The PDK used here is ASAP7 with modified .lib files: the timing, capacitance and power values were changed, while the .lef, .gds and wire RC files are unchanged. All results below are for the modified .lib, and differ from what the original PDK gives.

File: src/rtl/alu_sequencer.sv
// rtl/alu_sequencer.sv - micro-sequencer that fetches from program memory, drives the 8-bit ALU
// and emits output bytes over a valid/ready handshake.
module alu_sequencer #(
  parameter int PC_W = 8
) (
  input  logic            clk_SEQ,
  input  logic            rstn_SEQ,
  input  logic            start,
  output logic            busy,
  output logic            halted,
  output logic [PC_W-1:0] pm_addr,
  input  logic [7:0]      pm_data,
  output logic [7:0]      alu_a,
  output logic [7:0]      alu_b,
  output logic [2:0]      alu_f,
  output logic            alu_write_cz,
  input  logic [7:0]      alu_c,
  input  logic            alu_cf,
  input  logic            alu_zf,
  output logic [7:0]      out_data,
  output logic            out_valid,
  input  logic            out_ready
);

  typedef enum logic [2:0] {
    IDLE,
    FETCH,
    DECODE,
    OPERAND,
    EXEC,
    OUT_WAIT,
    HALTED
  } seqState_t;

  localparam logic [1:0] OP_ALU = 2'b00;
  localparam logic [1:0] OP_LDI = 2'b01;
  localparam logic [1:0] OP_JMP = 2'b10;
  localparam logic [1:0] OP_SYS = 2'b11;

  seqState_t       state, stateNext;
  logic [PC_W-1:0] pc, pcNext, pcInc;
  logic [7:0]      regA, regANext;
  logic [7:0]      regB, regBNext;
  logic [7:0]      ir, irNext;
  logic [7:0]      outData, outDataNext;
  logic            outValid, outValidNext;
  logic [2:0]      aluF;
  logic            aluWcz;
  logic            jumpTaken;
  logic            unusedIrBit;

  // ir[0] carries no meaning in any encoding
  assign unusedIrBit = ir[0];

  assign pcInc = pc + PC_W'(1);

  always_comb begin
    jumpTaken = 1'b0;
    case (ir[5:4])
      2'b00:   jumpTaken = 1'b1;
      2'b01:   jumpTaken = alu_cf;
      2'b10:   jumpTaken = alu_zf;
      default: jumpTaken = ~alu_zf;
    endcase
  end

  always_ff @(posedge clk_SEQ or negedge rstn_SEQ) begin
    if (!rstn_SEQ) begin
      state <= IDLE;
    end else begin
      state <= stateNext;
    end
  end

  always_comb begin
    stateNext    = state;
    pcNext       = pc;
    regANext     = regA;
    regBNext     = regB;
    irNext       = ir;
    outDataNext  = outData;
    outValidNext = outValid;
    aluF         = 3'b000;
    aluWcz       = 1'b0;

    case (state)
      IDLE, HALTED: begin
        if (start) begin
          stateNext = FETCH;
          pcNext    = '0;
        end
      end

      FETCH: stateNext = DECODE;

      // pm_data here is the opcode byte addressed during FETCH
      DECODE: begin
        irNext = pm_data;
        pcNext = pcInc;
        case (pm_data[7:6])
          OP_ALU:         stateNext = EXEC;
          OP_LDI, OP_JMP: stateNext = OPERAND;
          default: begin
            if (pm_data[5]) begin
              stateNext = HALTED;
            end else begin
              stateNext    = OUT_WAIT;
              outDataNext  = pm_data[4] ? regB : regA;
              outValidNext = 1'b1;
            end
          end
        endcase
      end

      OPERAND: stateNext = EXEC;

      // For LDI/JMP pm_data now holds the operand byte fetched during OPERAND
      EXEC: begin
        stateNext = FETCH;
        case (ir[7:6])
          OP_ALU: begin
            aluF   = ir[5:3];
            aluWcz = ir[1];
            if (ir[2]) regBNext = alu_c;
            else       regANext = alu_c;
          end
          OP_LDI: begin
            if (ir[5]) regBNext = pm_data;
            else       regANext = pm_data;
            pcNext = pcInc;
          end
          OP_JMP: begin
            pcNext = jumpTaken ? pm_data[PC_W-1:0] : pcInc;
          end
          OP_SYS: begin
            stateNext = FETCH;
          end
          default: begin
            stateNext = FETCH;
          end
        endcase
      end

      OUT_WAIT: begin
        if (outValid && out_ready) begin
          outValidNext = 1'b0;
          stateNext    = FETCH;
        end
      end

      default: stateNext = IDLE;
    endcase
  end

  always_ff @(posedge clk_SEQ or negedge rstn_SEQ) begin
    if (!rstn_SEQ) begin
      pc       <= '0;
      regA     <= 8'h00;
      regB     <= 8'h00;
      ir       <= 8'h00;
      outData  <= 8'h00;
      outValid <= 1'b0;
    end else begin
      pc       <= pcNext;
      regA     <= regANext;
      regB     <= regBNext;
      ir       <= irNext;
      outData  <= outDataNext;
      outValid <= outValidNext;
    end
  end

  assign busy         = (state != IDLE) && (state != HALTED);
  assign halted       = (state == HALTED);
  assign pm_addr      = pc;
  assign alu_a        = regA;
  assign alu_b        = regB;
  assign alu_f        = aluF;
  assign alu_write_cz = aluWcz;
  assign out_data     = outData;
  assign out_valid    = outValid;

endmodule

File: config.mk
export PLATFORM = asap7
export DESIGN_NAME = alu_sequencer
export DESIGN_NICKNAME = d
export VERILOG_FILES = /design/src/rtl/alu_sequencer.sv
export SDC_FILE = /design/constraint.sdc
export NUM_CORES = 1
export LEC_CHECK = 0
export BC_NLDM_LIB_FILES = /design/modified/asap7sc7p5t_AO_RVT_FF_nldm_211120.lib /design/modified/asap7sc7p5t_INVBUF_RVT_FF_nldm_220122.lib /design/modified/asap7sc7p5t_OA_RVT_FF_nldm_211120.lib /design/modified/asap7sc7p5t_SIMPLE_RVT_FF_nldm_211120.lib /design/modified/asap7sc7p5t_SEQ_RVT_FF_nldm_220123.lib
export BUFFER_PORTS_ARGS = -buffer_cell BUFx3_ASAP7_75t_R
export CAP_MARGIN = 25
export CORE_ASPECT_RATIO = 1.1
export CORE_MARGIN = 1
export CORE_UTILIZATION = 45
export CORNER = BC
export CTS_BUF_LIST = BUFx8_ASAP7_75t_R
export CTS_CLUSTER_DIAMETER = 40
export DETAILED_ROUTE_END_ITERATION = 8
export GPL_TIMING_DRIVEN = 0
export PLACE_DENSITY = 0.75
export SLEW_MARGIN = 25
export SYNTH_ARGS = -nofsm -noshare
export SYNTH_HDL_FRONTEND = slang
export SYNTH_SLANG_ARGS = --single-unit
File: constraint.sdc
# times in ps, capacitances in fF
create_clock -name clk_SEQ -period 600 [get_ports clk_SEQ]
set_clock_uncertainty 20 [all_clocks]
set_input_delay 30 -clock clk_SEQ [delete_from_list [all_inputs] [get_ports clk_SEQ]]
set_output_delay 30 -clock clk_SEQ [all_outputs]
set_load 10 [all_outputs]
File: asap7_excerpts/config.mk
# From asap7/config.mk (excerpt)
# A value set with ?= is a default, which the design's own settings replace.
export DONT_USE_CELLS          = *x1p*_ASAP7* *xp*_ASAP7*
export DONT_USE_CELLS          += SDF* ICG*
export IO_PLACER_H             ?= M4
export IO_PLACER_V             ?= M5
export PLACE_DENSITY ?= 0.60
export MIN_ROUTING_LAYER       ?= M2
export MIN_CLK_ROUTING_LAYER   ?= M4
export MAX_ROUTING_LAYER       ?= M7
File: asap7_excerpts/tech.lef
# From asap7/lef/asap7_tech_1x_201209.lef (excerpt)
LAYER M1
  TYPE ROUTING ;
  DIRECTION VERTICAL ;
  PITCH 0.036 ;
  WIDTH 0.018 ;
END M1
LAYER M2
  TYPE ROUTING ;
  DIRECTION HORIZONTAL ;
  WIDTH 0.018 ;
  PITCH 0.045 0.036 ;
END M2
LAYER M3
  TYPE ROUTING ;
  DIRECTION VERTICAL ;
  PITCH 0.036 ;
  WIDTH 0.018 ;
END M3
LAYER M4
  TYPE ROUTING ;
  DIRECTION HORIZONTAL ;
  PITCH 0.048 ;
  WIDTH 0.024 ;
END M4
LAYER M5
  TYPE ROUTING ;
  DIRECTION VERTICAL ;
  PITCH 0.048 ;
  WIDTH 0.024 ;
END M5
LAYER M6
  TYPE ROUTING ;
  DIRECTION HORIZONTAL ;
  PITCH 0.064 ;
  WIDTH 0.032 ;
END M6
LAYER M7
  TYPE ROUTING ;
  DIRECTION VERTICAL ;
  PITCH 0.064 ;
  WIDTH 0.032 ;
  TYPE ROUTING ;
  DIRECTION VERTICAL ;
END M7
# From asap7/lef/asap7sc7p5t_28_R_1x_220121a.lef (excerpt)
SITE asap7sc7p5t
  CLASS CORE ;
  SIZE 0.054 BY 0.270 ;
END asap7sc7p5t
File: asap7_excerpts/setRC.tcl
# From asap7/setRC.tcl (excerpt)
# Resistance in kohm and capacitance in fF, per um of wire. Final timing uses extracted values instead.
set_layer_rc -layer M2 -resistance 4.62311E-02 -capacitance 1.84542E-01
set_layer_rc -layer M3 -resistance 3.63251E-02 -capacitance 1.53955E-01
set_layer_rc -layer M4 -resistance 2.03083E-02 -capacitance 1.89434E-01
set_layer_rc -layer M5 -resistance 1.93005E-02 -capacitance 1.71593E-01
set_layer_rc -layer M6 -resistance 1.18619E-02 -capacitance 1.76146E-01
set_layer_rc -layer M7 -resistance 1.25311E-02 -capacitance 1.47030E-01
set_wire_rc -signal -resistance 3.23151E-02 -capacitance 1.73323E-01
set_wire_rc -clock -resistance 5.13971E-02 -capacitance 1.44549E-01
File: asap7_excerpts/modified/cells.lib
/* Modified .lib (not the original ASAP7 values) */
/* Excerpt of the modified library that the flow read. It holds, for a selection of cell families,
   the type with the most total area after synthesis of the first run. It also covers part of the
   worst setup path after synthesis of the first run. Delay tables are given for some arcs of that
   path, cut to the rows and columns near its slews and loads. Further tables are examples, with
   their first few index points only. Units and nominal conditions, the same in each file, are given
   once. Everything else is left out. */
/* /design/modified/asap7sc7p5t_AO_RVT_FF_nldm_211120.lib (modified) */
library (asap7sc7p5t_AO_RVT_FF_nldm_211120) {
  delay_model : table_lookup;
  capacitive_load_unit (1,ff);
  leakage_power_unit : "1pW";
  time_unit : "1ps";
  voltage_unit : "1V";
  input_threshold_pct_fall : 50;
  input_threshold_pct_rise : 50;
  nom_voltage : 0.77;
  output_threshold_pct_fall : 50;
  output_threshold_pct_rise : 50;
  slew_lower_threshold_pct_fall : 10;
  slew_lower_threshold_pct_rise : 10;
  slew_upper_threshold_pct_fall : 90;
  slew_upper_threshold_pct_rise : 90;
  lu_table_template (delay_template_7x7_x1) {
    variable_1 : input_net_transition;
    variable_2 : total_output_net_capacitance;
  }
  power_lut_template (power_template_7x7_x1) {
    variable_1 : input_transition_time;
    variable_2 : total_output_net_capacitance;
  }
  cell (AO21x1_ASAP7_75t_R) {
    area : 0.08748;
    leakage_power () {
      value : 68.0725;
    }
    pin (Y) {
      direction : output;
      function : "(A1 * A2) + (B)";
      timing () {
        related_pin : "A1";
        timing_sense : positive_unate;
        timing_type : combinational;
        cell_rise (delay_template_7x7_x1) {
          index_1 ("5, 10, 20");
          index_2 ("0.72, 1.44, 2.88");
          values ( \
            "13.5361, 16.0332, 20.5059", \
            "14.4999, 17.0011, 21.4678", \
            "16.0956, 18.6426, 23.1569" \
          );
        }
      }
      internal_power () {
        related_pin : "B";
        when : "(!A1 * !A2)";
        rise_power (power_template_7x7_x1) {
          index_1 ("5, 10");
          index_2 ("0.72, 1.44, 2.88");
          values ( \
            "0.090931, 0.0952088, 0.0989186", \
            "0.0865649, 0.0900849, 0.0939247" \
          );
        }
      }
    }
    pin (A1) {
      direction : input;
      capacitance : 0.570407;
    }
    pin (A2) {
      direction : input;
      capacitance : 0.583439;
    }
    pin (B) {
      direction : input;
      capacitance : 0.583706;
    }
  }
}
/* /design/modified/asap7sc7p5t_INVBUF_RVT_FF_nldm_220122.lib (modified) */
library (asap7sc7p5t_INVBUF_RVT_FF_nldm_211120) {
  lu_table_template (delay_template_7x7_x1) {
    variable_1 : input_net_transition;
    variable_2 : total_output_net_capacitance;
  }
  cell (BUFx2_ASAP7_75t_R) {
    area : 0.0729;
    leakage_power () {
      value : 53.9267;
    }
    pin (Y) {
      direction : output;
      function : "A";
      timing () {
        related_pin : "A";
        timing_sense : positive_unate;
        timing_type : combinational;
        cell_rise (delay_template_7x7_x1) {
          index_1 ("5, 10, 20");
          index_2 ("2.88, 5.76, 11.52");
          values ( \
            "21.6585, 27.5231, 38.6199", \
            "23.8551, 29.7233, 40.8181", \
            "27.7423, 33.5956, 44.6888" \
          );
        }
      }
    }
    pin (A) {
      direction : input;
      capacitance : 0.467404;
    }
  }
  cell (BUFx6f_ASAP7_75t_R) {
    area : 0.1458;
    pin (Y) {
      direction : output;
      function : "A";
      timing () {
        related_pin : "A";
        timing_sense : positive_unate;
        timing_type : combinational;
        cell_fall (delay_template_7x7_x1) {
          index_1 ("20, 40");
          index_2 ("2.88, 5.76");
          values ( \
            "23.5101, 25.8611", \
            "29.8222, 32.3037" \
          );
        }
      }
    }
    pin (A) {
      direction : input;
      capacitance : 1.07986;
    }
  }
  cell (INVx1_ASAP7_75t_R) {
    area : 0.04374;
    leakage_power () {
      value : 18.2651;
    }
    pin (Y) {
      direction : output;
      function : "!A";
    }
    pin (A) {
      direction : input;
      capacitance : 0.827296;
    }
  }
  cell (INVx2_ASAP7_75t_R) {
    area : 0.05832;
    pin (Y) {
      direction : output;
      function : "!A";
      timing () {
        related_pin : "A";
        timing_sense : negative_unate;
        timing_type : combinational;
        cell_rise (delay_template_7x7_x1) {
          index_1 ("10, 20");
          index_2 ("5.76, 11.52");
          values ( \
            "13.4401, 21.7607", \
            "17.2644, 25.5811" \
          );
        }
      }
    }
    pin (A) {
      direction : input;
      capacitance : 1.59774;
    }
  }
}
/* /design/modified/asap7sc7p5t_OA_RVT_FF_nldm_211120.lib (modified) */
library (asap7sc7p5t_OA_RVT_FF_nldm_211120) {
  lu_table_template (delay_template_7x7_x1) {
    variable_1 : input_net_transition;
    variable_2 : total_output_net_capacitance;
  }
  power_lut_template (power_template_7x7_x1) {
    variable_1 : input_transition_time;
    variable_2 : total_output_net_capacitance;
  }
  cell (OA21x2_ASAP7_75t_R) {
    area : 0.10206;
    leakage_power () {
      value : 62.7483;
    }
    pin (Y) {
      direction : output;
      function : "(A1 * B) + (A2 * B)";
      timing () {
        related_pin : "A1";
        timing_sense : positive_unate;
        timing_type : combinational;
        cell_rise (delay_template_7x7_x1) {
          index_1 ("5, 10");
          index_2 ("1.44, 2.88, 5.76");
          values ( \
            "17.8315, 20.7166, 25.6586", \
            "19.4977, 22.3835, 27.3216" \
          );
        }
      }
      internal_power () {
        related_pin : "B";
        when : "(!A1 * A2)";
        rise_power (power_template_7x7_x1) {
          index_1 ("5, 10, 20");
          index_2 ("1.44, 2.88");
          values ( \
            "0.148137, 0.154992", \
            "0.144112, 0.150512", \
            "0.140867, 0.145447" \
          );
        }
      }
    }
    pin (A1) {
      direction : input;
      capacitance : 0.599806;
    }
    pin (A2) {
      direction : input;
      capacitance : 0.629035;
    }
    pin (B) {
      direction : input;
      capacitance : 0.617231;
    }
  }
}
/* /design/modified/asap7sc7p5t_SIMPLE_RVT_FF_nldm_211120.lib (modified) */
library (asap7sc7p5t_SIMPLE_RVT_FF_nldm_250407) {
  lu_table_template (delay_template_7x7) {
    variable_1 : input_net_transition;
    variable_2 : total_output_net_capacitance;
  }
  cell (AND3x1_ASAP7_75t_R) {
    area : 0.08748;
    cell_leakage_power : 34.8204;
    leakage_power () {
      value : 34.8204;
    }
    pin (Y) {
      direction : output;
      function : "(A * B * C)";
      timing () {
        related_pin : "A";
        timing_sense : positive_unate;
        timing_type : combinational;
        cell_rise (delay_template_7x7) {
          index_1 ("20, 40, 80");
          index_2 ("0.72, 1.44, 2.88");
          values ( \
            "16.4727, 18.6349, 22.3342", \
            "19.3056, 21.4895, 25.2842", \
            "23.3183, 25.5247, 29.2793" \
          );
        }
      }
    }
    pin (A) {
      direction : input;
      capacitance : 0.640256;
    }
    pin (B) {
      direction : input;
      capacitance : 0.600198;
    }
    pin (C) {
      direction : input;
      capacitance : 0.632509;
    }
  }
  cell (NAND2x1_ASAP7_75t_R) {
    area : 0.08748;
    cell_leakage_power : 64.9903;
    leakage_power () {
      value : 64.9903;
    }
    pin (Y) {
      direction : output;
      function : "(!A) + (!B)";
      timing () {
        related_pin : "B";
        timing_sense : negative_unate;
        timing_type : combinational;
        cell_fall (delay_template_7x7) {
          index_1 ("20, 40");
          index_2 ("1.44, 2.88");
          values ( \
            "13.6434, 18.9386", \
            "16.8207, 23.825" \
          );
        }
      }
    }
    pin (A) {
      direction : input;
      capacitance : 1.08977;
    }
    pin (B) {
      direction : input;
      capacitance : 1.09136;
    }
  }
  cell (NOR2x1_ASAP7_75t_R) {
    area : 0.08748;
    cell_leakage_power : 40.8269;
    leakage_power () {
      value : 40.8269;
    }
    pin (Y) {
      direction : output;
      function : "(!A * !B)";
      timing () {
        related_pin : "B";
        timing_sense : negative_unate;
        timing_type : combinational;
        cell_rise (delay_template_7x7) {
          index_1 ("10, 20, 40");
          index_2 ("5.76, 11.52");
          values ( \
            "21.7372, 37.239", \
            "25.0549, 40.5873", \
            "31.5946, 47.3717" \
          );
        }
      }
    }
    pin (A) {
      direction : input;
      capacitance : 0.926024;
    }
    pin (B) {
      direction : input;
      capacitance : 0.938561;
    }
  }
  cell (OR2x2_ASAP7_75t_R) {
    area : 0.08748;
    cell_leakage_power : 83.3032;
    leakage_power () {
      value : 83.3032;
    }
    pin (Y) {
      direction : output;
      function : "(A) + (B)";
      timing () {
        related_pin : "A";
        timing_sense : positive_unate;
        timing_type : combinational;
        cell_rise (delay_template_7x7) {
          index_1 ("5, 10");
          index_2 ("1.44, 2.88, 5.76");
          values ( \
            "19.9972, 23.2946, 29.1075", \
            "22.1822, 25.471, 31.2948" \
          );
        }
      }
    }
    pin (A) {
      direction : input;
      capacitance : 0.643013;
    }
    pin (B) {
      direction : input;
      capacitance : 0.640687;
    }
  }
  cell (TIEHIx1_ASAP7_75t_R) {
    area : 0.04374;
    cell_leakage_power : 0.570798;
    leakage_power () {
      value : 0.570798;
    }
    pin (H) {
      direction : output;
      function : "1";
    }
  }
  cell (XNOR2x2_ASAP7_75t_R) {
    area : 0.16038;
    cell_leakage_power : 117.317;
    leakage_power () {
      value : 117.317;
    }
    pin (Y) {
      direction : output;
      function : "(A * B) + (!A * !B)";
      timing () {
        related_pin : "A";
        timing_sense : non_unate;
        timing_type : combinational;
        cell_rise (delay_template_7x7) {
          index_1 ("5, 10");
          index_2 ("1.44, 2.88");
          values ( \
            "19.6985, 21.8526", \
            "20.7962, 22.9553" \
          );
        }
      }
    }
    pin (A) {
      direction : input;
      capacitance : 1.11471;
    }
    pin (B) {
      direction : input;
      capacitance : 1.04477;
    }
  }
}
/* /design/modified/asap7sc7p5t_SEQ_RVT_FF_nldm_220123.lib (modified) */
library (asap7sc7p5t_SEQ_RVT_FF_nldm_220123) {
  lu_table_template (delay_template_7x7) {
    variable_1 : input_net_transition;
    variable_2 : total_output_net_capacitance;
  }
  power_lut_template (passive_power_template_7x1) {
    variable_1 : input_transition_time;
  }
  cell (DFFASRHQNx1_ASAP7_75t_R) {
    area : 0.37908;
    leakage_power () {
      value : 85.802;
    }
    pin (QN) {
      direction : output;
      function : "IQN";
      timing () {
        related_pin : "CLK";
        timing_sense : non_unate;
        timing_type : rising_edge;
        cell_fall (delay_template_7x7) {
          index_1 ("5, 10");
          index_2 ("0.72, 1.44");
          values ( \
            "53.6879, 59.4478", \
            "55.9403, 61.7075" \
          );
        }
      }
    }
    pin (CLK) {
      direction : input;
      capacitance : 0.578625;
      internal_power () {
        when : "(!D * !RESETN * !SETN * !QN)";
        rise_power (passive_power_template_7x1) {
          index_1 ("5, 10");
          values ( \
            "0.284325, 0.280211" \
          );
        }
      }
    }
    pin (D) {
      direction : input;
      capacitance : 0.716943;
    }
    pin (RESETN) {
      direction : input;
      capacitance : 0.923345;
    }
    pin (SETN) {
      direction : input;
      capacitance : 1.33913;
    }
    ff (IQN,IQNN) {
      clear : "!SETN";
      clocked_on : "CLK";
      next_state : "!D";
      preset : "!RESETN";
    }
  }
}
Results with the modified .lib:
Use of the excerpt's cells after synthesis of the first run
{"lib_cell": "DFFASRHQNx1", "count": 43, "area_um2": 16.300}
{"lib_cell": "AO21x1", "count": 42, "area_um2": 3.674}
{"lib_cell": "OA21x2", "count": 23, "area_um2": 2.347}
{"lib_cell": "INVx1", "count": 40, "area_um2": 1.750}
{"lib_cell": "AND3x1", "count": 17, "area_um2": 1.487}
{"lib_cell": "NAND2x1", "count": 15, "area_um2": 1.312}
{"lib_cell": "NOR2x1", "count": 12, "area_um2": 1.050}
{"lib_cell": "BUFx2", "count": 8, "area_um2": 0.583}
{"lib_cell": "BUFx6f", "count": 4, "area_um2": 0.583}
{"lib_cell": "OR2x2", "count": 6, "area_um2": 0.525}
{"lib_cell": "XNOR2x2", "count": 2, "area_um2": 0.321}
{"lib_cell": "INVx2", "count": 2, "area_um2": 0.117}
{"lib_cell": "TIEHIx1", "count": 1, "area_um2": 0.044}
{"lib_cell": "types not in the excerpt (22)", "count": 63, "area_um2": 7.203}
{"lib_cell": "all cells", "count": 278, "area_um2": 37.296}

Slew, load and delay along the worst setup path after synthesis of the first run
No wires, ideal clock.
{"block": "synth_path_start", "path_kind": "register -> output", "launch_clock_arrival_ps": 0.0}
{"lib_cell": "DFFASRHQNx1", "arc": "CLK to QN", "edge_in_out": "rise to fall", "in_slew_ps": 0.0, "fanout": 1, "load_fF": 1.08, "arc_delay_ps": 54.3, "out_arrival_ps": 54.3}
{"lib_cell": "BUFx6f", "arc": "A to Y", "edge_in_out": "fall to fall", "in_slew_ps": 24.5, "fanout": 6, "load_fF": 5.33, "arc_delay_ps": 27.0, "out_arrival_ps": 81.3}
{"lib_cell": "INVx2", "arc": "A to Y", "edge_in_out": "fall to rise", "in_slew_ps": 12.1, "fanout": 8, "load_fF": 6.41, "arc_delay_ps": 15.2, "out_arrival_ps": 96.4}
{"lib_cell": "AND3x1", "arc": "A to Y", "edge_in_out": "rise to rise", "in_slew_ps": 23.1, "fanout": 2, "load_fF": 1.07, "arc_delay_ps": 18.0, "out_arrival_ps": 114.4}
{"lib_cell": "AND2x2", "arc": "B to Y", "edge_in_out": "rise to rise", "in_slew_ps": 9.6, "fanout": 3, "load_fF": 2.12, "arc_delay_ps": 14.2, "out_arrival_ps": 128.6}
{"lib_cell": "BUFx2", "arc": "A to Y", "edge_in_out": "rise to rise", "in_slew_ps": 9.2, "fanout": 10, "load_fF": 6.35, "arc_delay_ps": 30.5, "out_arrival_ps": 159.1}
{"lib_cell": "NAND2x1", "arc": "B to Y", "edge_in_out": "rise to fall", "in_slew_ps": 31.0, "fanout": 2, "load_fF": 1.87, "arc_delay_ps": 17.3, "out_arrival_ps": 176.3}
{"lib_cell": "NOR2x1", "arc": "B to Y", "edge_in_out": "fall to rise", "in_slew_ps": 22.7, "fanout": 1, "load_fF": 10.00, "arc_delay_ps": 37.4, "out_arrival_ps": 213.8}
{"block": "synth_path_end", "arrival_time_ps": 213.8, "required_time_ps": 550.0, "path_slack_ps": 336.2}

Results with the modified .lib:
==> impl_metrics.env, run 1 <==
export IMPL_fmax_ghz=2.90
export IMPL_rr_startpoint="ir[6]"
export IMPL_htree_levels=2
export IMPL_rsz0062_at_grt="false"
export IMPL_crit_family="buffers and inverters"
export IMPL_critPathMaxFanout=10
export IMPL_setup_tns_ps=0
export IMPL_postCtsHoldBufs=25
export IMPL_vias=3023
export IMPL_min_from="pm_data[3]"
export IMPL_clk_latency_ps=53
export IMPL_drt_total_wl_microns=844
export IMPL_die_h_microns=11.5
export IMPL_overflow=0
export IMPL_num_antenna_cells=0
export IMPL_crit_chain="BUFx6f, INVx2, AND3x1, AND2x2, BUFx2, NAND2x1, NOR2x1, BUFx3"
export IMPL_hold_path_class="in2reg"
export IMPL_drive_gt1_share_pct=42.5
export IMPL_cts_tree="built"
export IMPL_yosysWarnings=1
export IMPL_timing_final_crit_period_ps=345
export IMPL_fin_crit_sh_pct=57.5
export IMPL_synthFlopType="DFFASRHQNx1"
export IMPL_hold_viol_final=0
export IMPL_max_cap_viol_count=0
export IMPL_row_count=35
export IMPL_r2r_end="alu_b[3]"
export IMPL_slowest_delay_ps=64
export IMPL_dr_wl_m3_microns=434
export IMPL_endpoint_kind="primary output"
export IMPL_wirelength_m2_microns=294
export IMPL_drcViolationCount=0
export IMPL_ant_nets=0
export IMPL_start_kind="flop"
export IMPL_p_leak_nw=16.2
export IMPL_hold_depth=4
export IMPL_synth_seq_cells=43
export IMPL_required_ps=550
export IMPL_area_delta_synth_final_pct=33.2
export IMPL_die_w_microns=10.7
export IMPL_cts_root_buffer="BUFx8"
export IMPL_grt_max_degree=44
export IMPL_min_to="pm_addr[3]"
export IMPL_reg2reg_depth=7
export IMPL_syn_area_sq_um=37.3
export IMPL_cts_setup_buffers=0
export IMPL_cts_resized=0
export IMPL_worst_path_buf_inv=4
export IMPL_post_route_worst_setup_slack_ps=255
export IMPL_ioPinCount=61
export IMPL_via_per_inst=6.27
export IMPL_crit_type="reg2out"
export IMPL_grt_first_pass_wirelength_microns=1360
export IMPL_first_pass_iters=4
export IMPL_irDropWorstVdd_mv=3.79
export IMPL_maxSlewViolCount=0
export IMPL_yosysSeqAreaShare_pct=43.7
export IMPL_place_detailed_hpwl_microns=621
export IMPL_p_per_area_nw_per_um2=15000
export IMPL_dr_wl_m4_microns=86
export IMPL_grt_usage_pct=8.50
export IMPL_cts_buffer_depth=2
export IMPL_fp_dieArea_sq_um=123
export IMPL_timing_slew_headroom_pct=80.5
export IMPL_arrival_ps=295
export IMPL_start_util_pct=45.7
export IMPL_core_sq_um=81.6
export IMPL_clkTransAtPathRegs_ps=19
export IMPL_status="finished clean"
export IMPL_clock_sinks=43
export IMPL_drt_iter0_drc=76
export IMPL_worst_slew_pin_slew_ps=62.3
export IMPL_rrSetupSlack_ps=321
export IMPL_synth_avg_cell_area_sq_um=0.134
export IMPL_port_buffers=57
export IMPL_grt_pass1_vias=2849
export IMPL_finalSetupViolations=0
export IMPL_ys_types=35
export IMPL_postSynthCellCount=278
export IMPL_async_flop_share_pct=100
export IMPL_critPathSlowestCell="DFFASRHQNx1"
export IMPL_cts_buffers=5
export IMPL_fin_nets=434
export IMPL_wl_per_cell_microns=1.75
export IMPL_dp_slack_ps=317
export IMPL_p_total_mw=0.745
export IMPL_place_gp_congestion=0.540
==> report_power, final <==
group	total [mW]	internal, mW	switching, mW
Clock	0.0737	0.0350	0.0387
Combinational	0.489	0.172	0.317
Sequential	0.182	0.149	0.0326
Total	0.745	0.356	0.388
==> per-stage QoR <==
stage | hold slack (ps) | cell area [sq um] | std cells | util (%)
4_1_cts | 0.956 | 49.0 | 479 | 60.0
3_5_place_dp | 29.7 | 46.2 | 447 | 56.5
5_1_grt | 0.798 | 49.7 | 482 | 60.8
2_1_floorplan | -14.8 | 39.1 | 320 | -
6_report | 1.26 | 49.7 | 482 | 60.8
3_3_place_gp | 29.8 | 46.2 | 447 | 56.5
==> sequential cells by signal, summed over array words and instances (netlist names) <==
register / count
out_data: 8
alu_a: 8
pm_addr: 8
alu_b: 8
out_valid: 1
state: 3
ir: 7
==> cells by family (layout without fill, tap and decap cells) <==
group                     Yosys count  in the layout  share of synthesized area [%]
other                               1             43                          0.117
DFF                                43             43                           43.7
AOI/OAI and AO/OA                  95             95                           26.2
and+or+nand+nor                    73             73                           17.8
xor gates and xnor gates            4              4                           1.72
buffers and inverters              62            154                           10.5
==> routing by layer <==
metal  GRT usage (%)  vias up  share of wire [%]
M7                 0        -                  0
M6                 0        0                  0
M5              2.18        0                3.3
M4              2.73       38                 10
M3              17.8      193                 51
M2              18.6     1636                 35
M1                 -     1156                  -
==> worst max path at each step <==
stage / startpoint / endpoint / slack [ps] / cells past startpoint
final: state[2] / alu_f[0] / 255 / 8
after global routing: state[2] / alu_f[0] / 246 / 8
after CTS: state[2] / alu_f[0] / 256 / 8
after detailed placement: state[2] / alu_f[0] / 317 / 8
after global placement: state[2] / alu_f[0] / 319 / 8
after floorplan: state[2] / alu_f[0] / 336 / 7
==> synthesized netlist by cell type, drive strengths merged, types with 3 or more instances <==
master,number,share of area [%]
AND2,8,1.9
AND3,17,4.0
AND4,4,1.1
AO21,50,12
AO221,6,2.3
BUF,16,4.5
DFFASRHQN,43,44
INV,46,5.9
NAND2,17,4.3
NOR2,12,2.8
OA21,23,6.3
OA211,9,2.8
OR2,6,1.4
OR3,5,1.2
OR4,3,0.82
==> worst reg2reg max path, stage delays in order (launching register included) <==
cell         delay [ps]
DFFASRHQNx1          63
BUFx6f               30
INVx4                15
AO21x1               17
BUFx3                30
INVx3                17
NAND2x1              38
OA21x2               30
==> final cells by class <==
class / instances / area, sq um
buffer: 16 / 1.69
clock buffer: 5 / 0.875
clock inverter: 2 / 0.102
fill: 461 / 32.0
inverter: 46 / 2.22
multi-input combinational: 172 / 17.0
sequential: 43 / 16.3
tap: 70 / 2.04
tie: 43 / 1.88
timing repair buffer: 85 / 7.52
==> cell usage in the layout, fill, tap and decap left out, drive strengths merged, types with 3 or more instances in the layout <==
cell type,count
DFFASRHQN,43
BUF,106
AND3,17
AND4,4
NAND2,17
AO221,6
OA211,9
NOR2,12
AND2,8
OR2,6
OR4,3
INV,48
AO21,50
OA21,23
OR3,5
TIEHI,43
Power figures use the tool's default switching activity.
==> inputs of run 2 (changes only) <==
clock period = 349 ps   (was 600 ps; I/O delays follow)
Results with the modified .lib:
==> run 2 against run 1 <==
  * First-iteration DRC count is 21% lower
  * Power is 75% higher
  * Non-clock buffer count is 20 higher
  * Combinational power is 76% higher
==> impl_metrics.env, run 2 (same netlist as run 1, synthesis figures left out) <==
export IMPL_place_detailed_hpwl_microns=621
export IMPL_final_common_cell="BUFx3"
export IMPL_cts_root_buffer="BUFx8"
export IMPL_internal_power_mw=0.627
export IMPL_fin_nets=454
export IMPL_start_util_pct=45.7
export IMPL_combinationalPowerShare_pct=66.2
export IMPL_crit_chain="BUFx6f, INVx2, AND3x1, AND2x2, BUFx2, NAND2x1, NOR2x1, BUFx3"
export IMPL_p_leak_nw=16.7
export IMPL_crit_type="reg2out"
export IMPL_slowest_delay_ps=63
export IMPL_drt_total_wl_microns=859
export IMPL_arrival_ps=295
export IMPL_final_cell_mix="BUFx3, BUFx2, DFFASRHQNx1, TIEHIx1, AO21x1"
export IMPL_required_ps=312
export IMPL_clock_sinks=43
export IMPL_grt_first_pass_wirelength_microns=1390
export IMPL_hold_path_class="in2reg"
export IMPL_cts_buffer_depth=2
export IMPL_p_per_area_nw_per_um2=25400
export IMPL_grt_pass1_vias=2995
export IMPL_area_delta_synth_final_pct=37.1
export IMPL_num_antenna_cells=0
export IMPL_critPathSlowestCell="DFFASRHQNx1"
export IMPL_nFillCells=453
export IMPL_pwr_share_seq_pct=24.1
export IMPL_via_per_inst=6.20
export IMPL_drt_iter0_drc=60
export IMPL_clkTransAtPathRegs_ps=19
export IMPL_status="finished clean"
export IMPL_clkPwrFrac_pct=9.8
export IMPL_die_w_microns=10.7
export IMPL_timing_slew_headroom_pct=80.4
export IMPL_worst_path_buf_inv=4
export IMPL_dp_cells=447
export IMPL_wl_per_cell_microns=1.71
export IMPL_finalSetupViolations=0
export IMPL_endpoint_kind="primary output"
export IMPL_instances_no_fill=502
export IMPL_fp_dieArea_sq_um=123
export IMPL_first_pass_iters=4
export IMPL_drive_gt1_share_pct=45.1
export IMPL_critPathMaxFanout=10
export IMPL_ioPinCount=61
export IMPL_crit_family="buffers and inverters"
export IMPL_grt_usage_pct=8.62
export IMPL_row_count=35
export IMPL_place_gp_congestion=0.540
export IMPL_cts_resized=0
export IMPL_cts_tree="built"
export IMPL_grt_max_degree=44
export IMPL_die_h_microns=11.5
export IMPL_timing_final_crit_period_ps=332
export IMPL_fin_crit_sh_pct=95.2
export IMPL_max_cap_viol_count=0
export IMPL_clk_latency_ps=53
export IMPL_whs_ps=0.767
export IMPL_dp_slack_ps=75.4
export IMPL_maxSlewViolCount=0
export IMPL_post_route_worst_setup_slack_ps=16.6
export IMPL_port_buffers=57
export IMPL_irDropWorstVdd_mv=6.52
export IMPL_setup_tns_ps=0
export IMPL_rsz0062_at_grt="false"
export IMPL_htree_levels=2
export IMPL_fmax_ghz=3.01
export IMPL_drcViolationCount=0
export IMPL_ant_nets=0
export IMPL_vias=3112
export IMPL_start_kind="flop"
export IMPL_switching_share_pct=51.8
export IMPL_p_switching_mw=0.673
export IMPL_core_sq_um=81.6
export IMPL_cts_buffers=5
export IMPL_hold_viol_final=0
export IMPL_worst_slew_pin_slew_ps=62.6
export IMPL_overflow=0
-- run 2: worst reg2reg max path, stage by stage, from the launching register on --
cell and delay, ps:
DFFASRHQNx1 63, BUFx6f 30, INVx4 15, AO21x1 18, BUFx3 30, INVx3 17, NAND2x1 39, OA21x2 31
-- run 2: metal layers --
metal | wire length (microns) | GRT usage, % | share of wire, %
M7 | 0 | 0 | 0
M6 | 0 | 0 | 0
M5 | 29 | 2.25 | 3.4
M4 | 86 | 2.83 | 10
M3 | 441 | 18.2 | 51
M2 | 302 | 18.6 | 35
-- run 2: power groups by stage --
stage	Sequential (mW)	Clock [mW]	Combinational, mW
final	0.313	0.127	0.860
after global routing	0.317	0.134	0.892
after CTS	0.313	0.129	0.857
after detailed placement	0.317	0	0.832
after global placement	0.316	0	0.825
after floorplan	0.312	0	0.677
-- run 2: worst paths after layout --
path                                  start          end  slack [ps]  depth (start not counted)
max in group asynchronous          rstn_SEQ     alu_b[2]         207                          7
worst min register to register  out_data[0]  out_data[0]          47                          2
min in group asynchronous          rstn_SEQ  out_data[7]           7                          5
worst min-delay path             pm_data[0]     alu_b[0]         0.8                          5
worst max register to register        ir[6]     alu_b[3]          71                          7
worst max-delay path               state[2]     alu_f[0]          17                          8
-- run 2: layout make-up --
type	count	area, sq um	share of cell area [%]
repair buffers	105	8.98	17.6
clock buffers	5	0.875	1.71
plain buffers	16	1.69	3.31
multi-input cells	172	17.0	33.3
well taps	70	2.04	3.99
inverters	46	2.22	4.33
tie cells	43	1.88	3.68
flip-flops and latches	43	16.3	31.9
clock inverters	2	0.102	0.200
-- run 2: timing repair --
action,4_1_cts,5_1_grt
setup buffers,0,0
hold buffers,44,2
endpoints found under the hold margin,76,8
-- run 2: through the flow --
| step | total power [mW] | instance area [sq um] | util (%) |
|---|---|---|---|
| floorplan | 0.988 | 39.1 | - |
| global placement | 1.14 | 46.2 | 56.5 |
| detailed placement | 1.15 | 46.2 | 56.5 |
| CTS | 1.30 | 50.3 | 61.7 |
| global route | 1.34 | 51.1 | 62.6 |
| finish | 1.30 | 51.1 | 62.6 |
==> inputs of run 3 (changes only) <==
CTS_BUF_LIST = BUFx4_ASAP7_75t_R   (was BUFx8_ASAP7_75t_R)
Results with the modified .lib:
==> run 3 against run 2 <==
  * Register-to-register slack worse by 26 ps
  * Wire length up 0.70%
  * Global-route usage about the same
  * Sequential cell count unchanged
  * Highest routed layer unchanged
  * Sequential share of layout area down 0.36 points
  * Clock-buffer cell count unchanged
  * First-iteration DRC count down 5.0%
  * Fmax up 5.0%
  * Die area unchanged
==> impl_metrics.env, run 3 (same netlist as run 1, synthesis figures left out) <==
export IMPL_status="finished clean"
export IMPL_max_cap_viol_count=0
export IMPL_worst_path_buf_inv=3
export IMPL_hold_depth=5
export IMPL_wl_per_cell_microns=1.68
export IMPL_fp_dieArea_sq_um=123
export IMPL_final_cell_mix="BUFx2, BUFx3, DFFASRHQNx1, TIEHIx1, AO21x1"
export IMPL_cts_setup_buffers=0
export IMPL_grt_usage_pct=8.65
export IMPL_worst_slew_pin_slew_ps=63.5
export IMPL_drcViolationCount=0
export IMPL_place_detailed_hpwl_microns=621
export IMPL_port_buffers=57
export IMPL_crit_type="reg2out"
export IMPL_drive_gt1_share_pct=46.7
export IMPL_crit_family="buffers and inverters"
export IMPL_slowest_delay_ps=66
export IMPL_fin_util_pct=63.3
export IMPL_cts_root_buffer="BUFx4"
export IMPL_hold_viol_final=0
export IMPL_min_to="alu_a[2]"
export IMPL_nFillCells=451
export IMPL_arrival_ps=279
export IMPL_reg2reg_depth=8
export IMPL_p_leak_nw=16.8
export IMPL_first_pass_iters=4
export IMPL_htree_levels=2
export IMPL_row_count=35
export IMPL_combinationalPowerShare_pct=68.2
export IMPL_required_ps=312
export IMPL_cts_resized=0
export IMPL_vias=3181
export IMPL_irDropWorstVdd_mv=6.47
export IMPL_clk_latency_ps=61
export IMPL_p_switching_mw=0.676
export IMPL_num_antenna_cells=0
export IMPL_rrSetupSlack_ps=45
export IMPL_drt_iter0_drc=57
export IMPL_via_per_inst=6.18
export IMPL_cts_buffer_depth=2
export IMPL_maxSlewViolCount=0
export IMPL_critPathSlowestCell="DFFASRHQNx1"
export IMPL_fmax_ghz=3.16
export IMPL_rsz0062_at_grt="false"
export IMPL_r2r_end="alu_a[4]"
export IMPL_switching_share_pct=52.4
export IMPL_ant_nets=0
export IMPL_internal_power_mw=0.615
export IMPL_area_delta_synth_final_pct=38.7
export IMPL_place_gp_congestion=0.540
export IMPL_critPathMaxFanout=12
export IMPL_whs_ps=0.351
export IMPL_final_common_cell="BUFx2"
export IMPL_clock_sinks=43
export IMPL_timing_slew_headroom_pct=80.2
export IMPL_grt_max_degree=44
export IMPL_start_util_pct=45.7
export IMPL_setup_tns_ps=0
export IMPL_p_per_area_nw_per_um2=25000
export IMPL_die_w_microns=10.7
export IMPL_fin_crit_sh_pct=90.7
export IMPL_p_total_mw=1.29
export IMPL_finalSetupViolations=0
export IMPL_pwr_share_seq_pct=24.2
export IMPL_start_kind="flop"
export IMPL_hold_path_class="in2reg"
export IMPL_endpoint_kind="primary output"
export IMPL_ioPinCount=61
export IMPL_rr_startpoint="state[2]"
export IMPL_clkPwrFrac_pct=7.6
export IMPL_clkTransAtPathRegs_ps=28
export IMPL_cts_buffers=5
export IMPL_crit_chain="BUFx6f, INVx2, AND3x1, AND2x2, NAND2x1, NOR2x1, BUFx3"
export IMPL_timing_final_crit_period_ps=316
export IMPL_fin_nets=467
export IMPL_core_sq_um=81.6
export IMPL_cts_tree="built"
export IMPL_drt_total_wl_microns=865
export IMPL_grt_pass1_vias=3083
export IMPL_grt_first_pass_wirelength_microns=1400
export IMPL_overflow=0
export IMPL_die_h_microns=11.5
export IMPL_min_from="alu_c[2]"
-- run 3: metal layers --
| metal | vias to the layer above | GRT usage (%) | routed length [microns] |
|---|---|---|---|
| M1 | 1222 | - | - |
| M2 | 1722 | 18.6 | 300 |
| M3 | 205 | 18.7 | 450 |
| M4 | 32 | 2.60 | 87 |
| M5 | 0 | 2.05 | 26 |
| M6 | 0 | 0 | 0 |
| M7 | - | 0 | 0 |
-- run 3: power groups by stage --
stage / combinational, mW / sequential [mW] / clock [mW]
final: 0.880 / 0.312 / 0.0979
after global routing: 0.912 / 0.317 / 0.104
after CTS: 0.877 / 0.313 / 0.0990
after detailed placement: 0.832 / 0.317 / 0
after global placement: 0.825 / 0.316 / 0
after floorplan: 0.677 / 0.312 / 0
-- run 3: area by class of cell --
type | count | area (sq um) | area share, %
Sequential cell | 43 | 16.3 | 31.5
Timing Repair Buffer | 119 | 10.0 | 19.3
Buffer | 15 | 1.62 | 3.13
Clock inverter | 2 | 0.102 | 0.197
Tap cell | 70 | 2.04 | 3.95
Multi-Input combinational cell | 172 | 17.0 | 33.0
Tie cell | 43 | 1.88 | 3.64
Clock buffer | 5 | 0.510 | 0.987
Inverter | 46 | 2.22 | 4.29
-- run 3: worst max-delay path by stage --
stage / depth (start not counted) / end / from / slack [ps]
after CTS: 8 / alu_f[0] / state[2] / 6
after floorplan: 7 / pm_addr[0] / state[1] / 96
after detailed placement: 7 / alu_b[7] / ir[6] / 75
final: 7 / alu_f[0] / state[2] / 33
after global placement: 7 / alu_b[3] / ir[6] / 78
after global routing: 7 / alu_f[0] / state[2] / 24
-- run 3: what timing repair did --
item,4_1_cts,5_1_grt
setup endpoints to repair,0,2
hold endpoints to repair,85,8
hold buffers,57,3
-- run 3: tightest hold or removal path, stage by stage --
cell and delay [ps]:
BUFx2 15, BUFx3 17, BUFx2 18, AO21x1 18, OA21x2 19
-- run 3: through the flow --
stage	cells	area [sq um]	setup slack, ps
CTS	511	50.9	5.98
global placement	447	46.2	77.9
finish	515	51.7	32.6
floorplan	320	39.1	95.7
detailed placement	447	46.2	75.4
global route	515	51.7	23.7
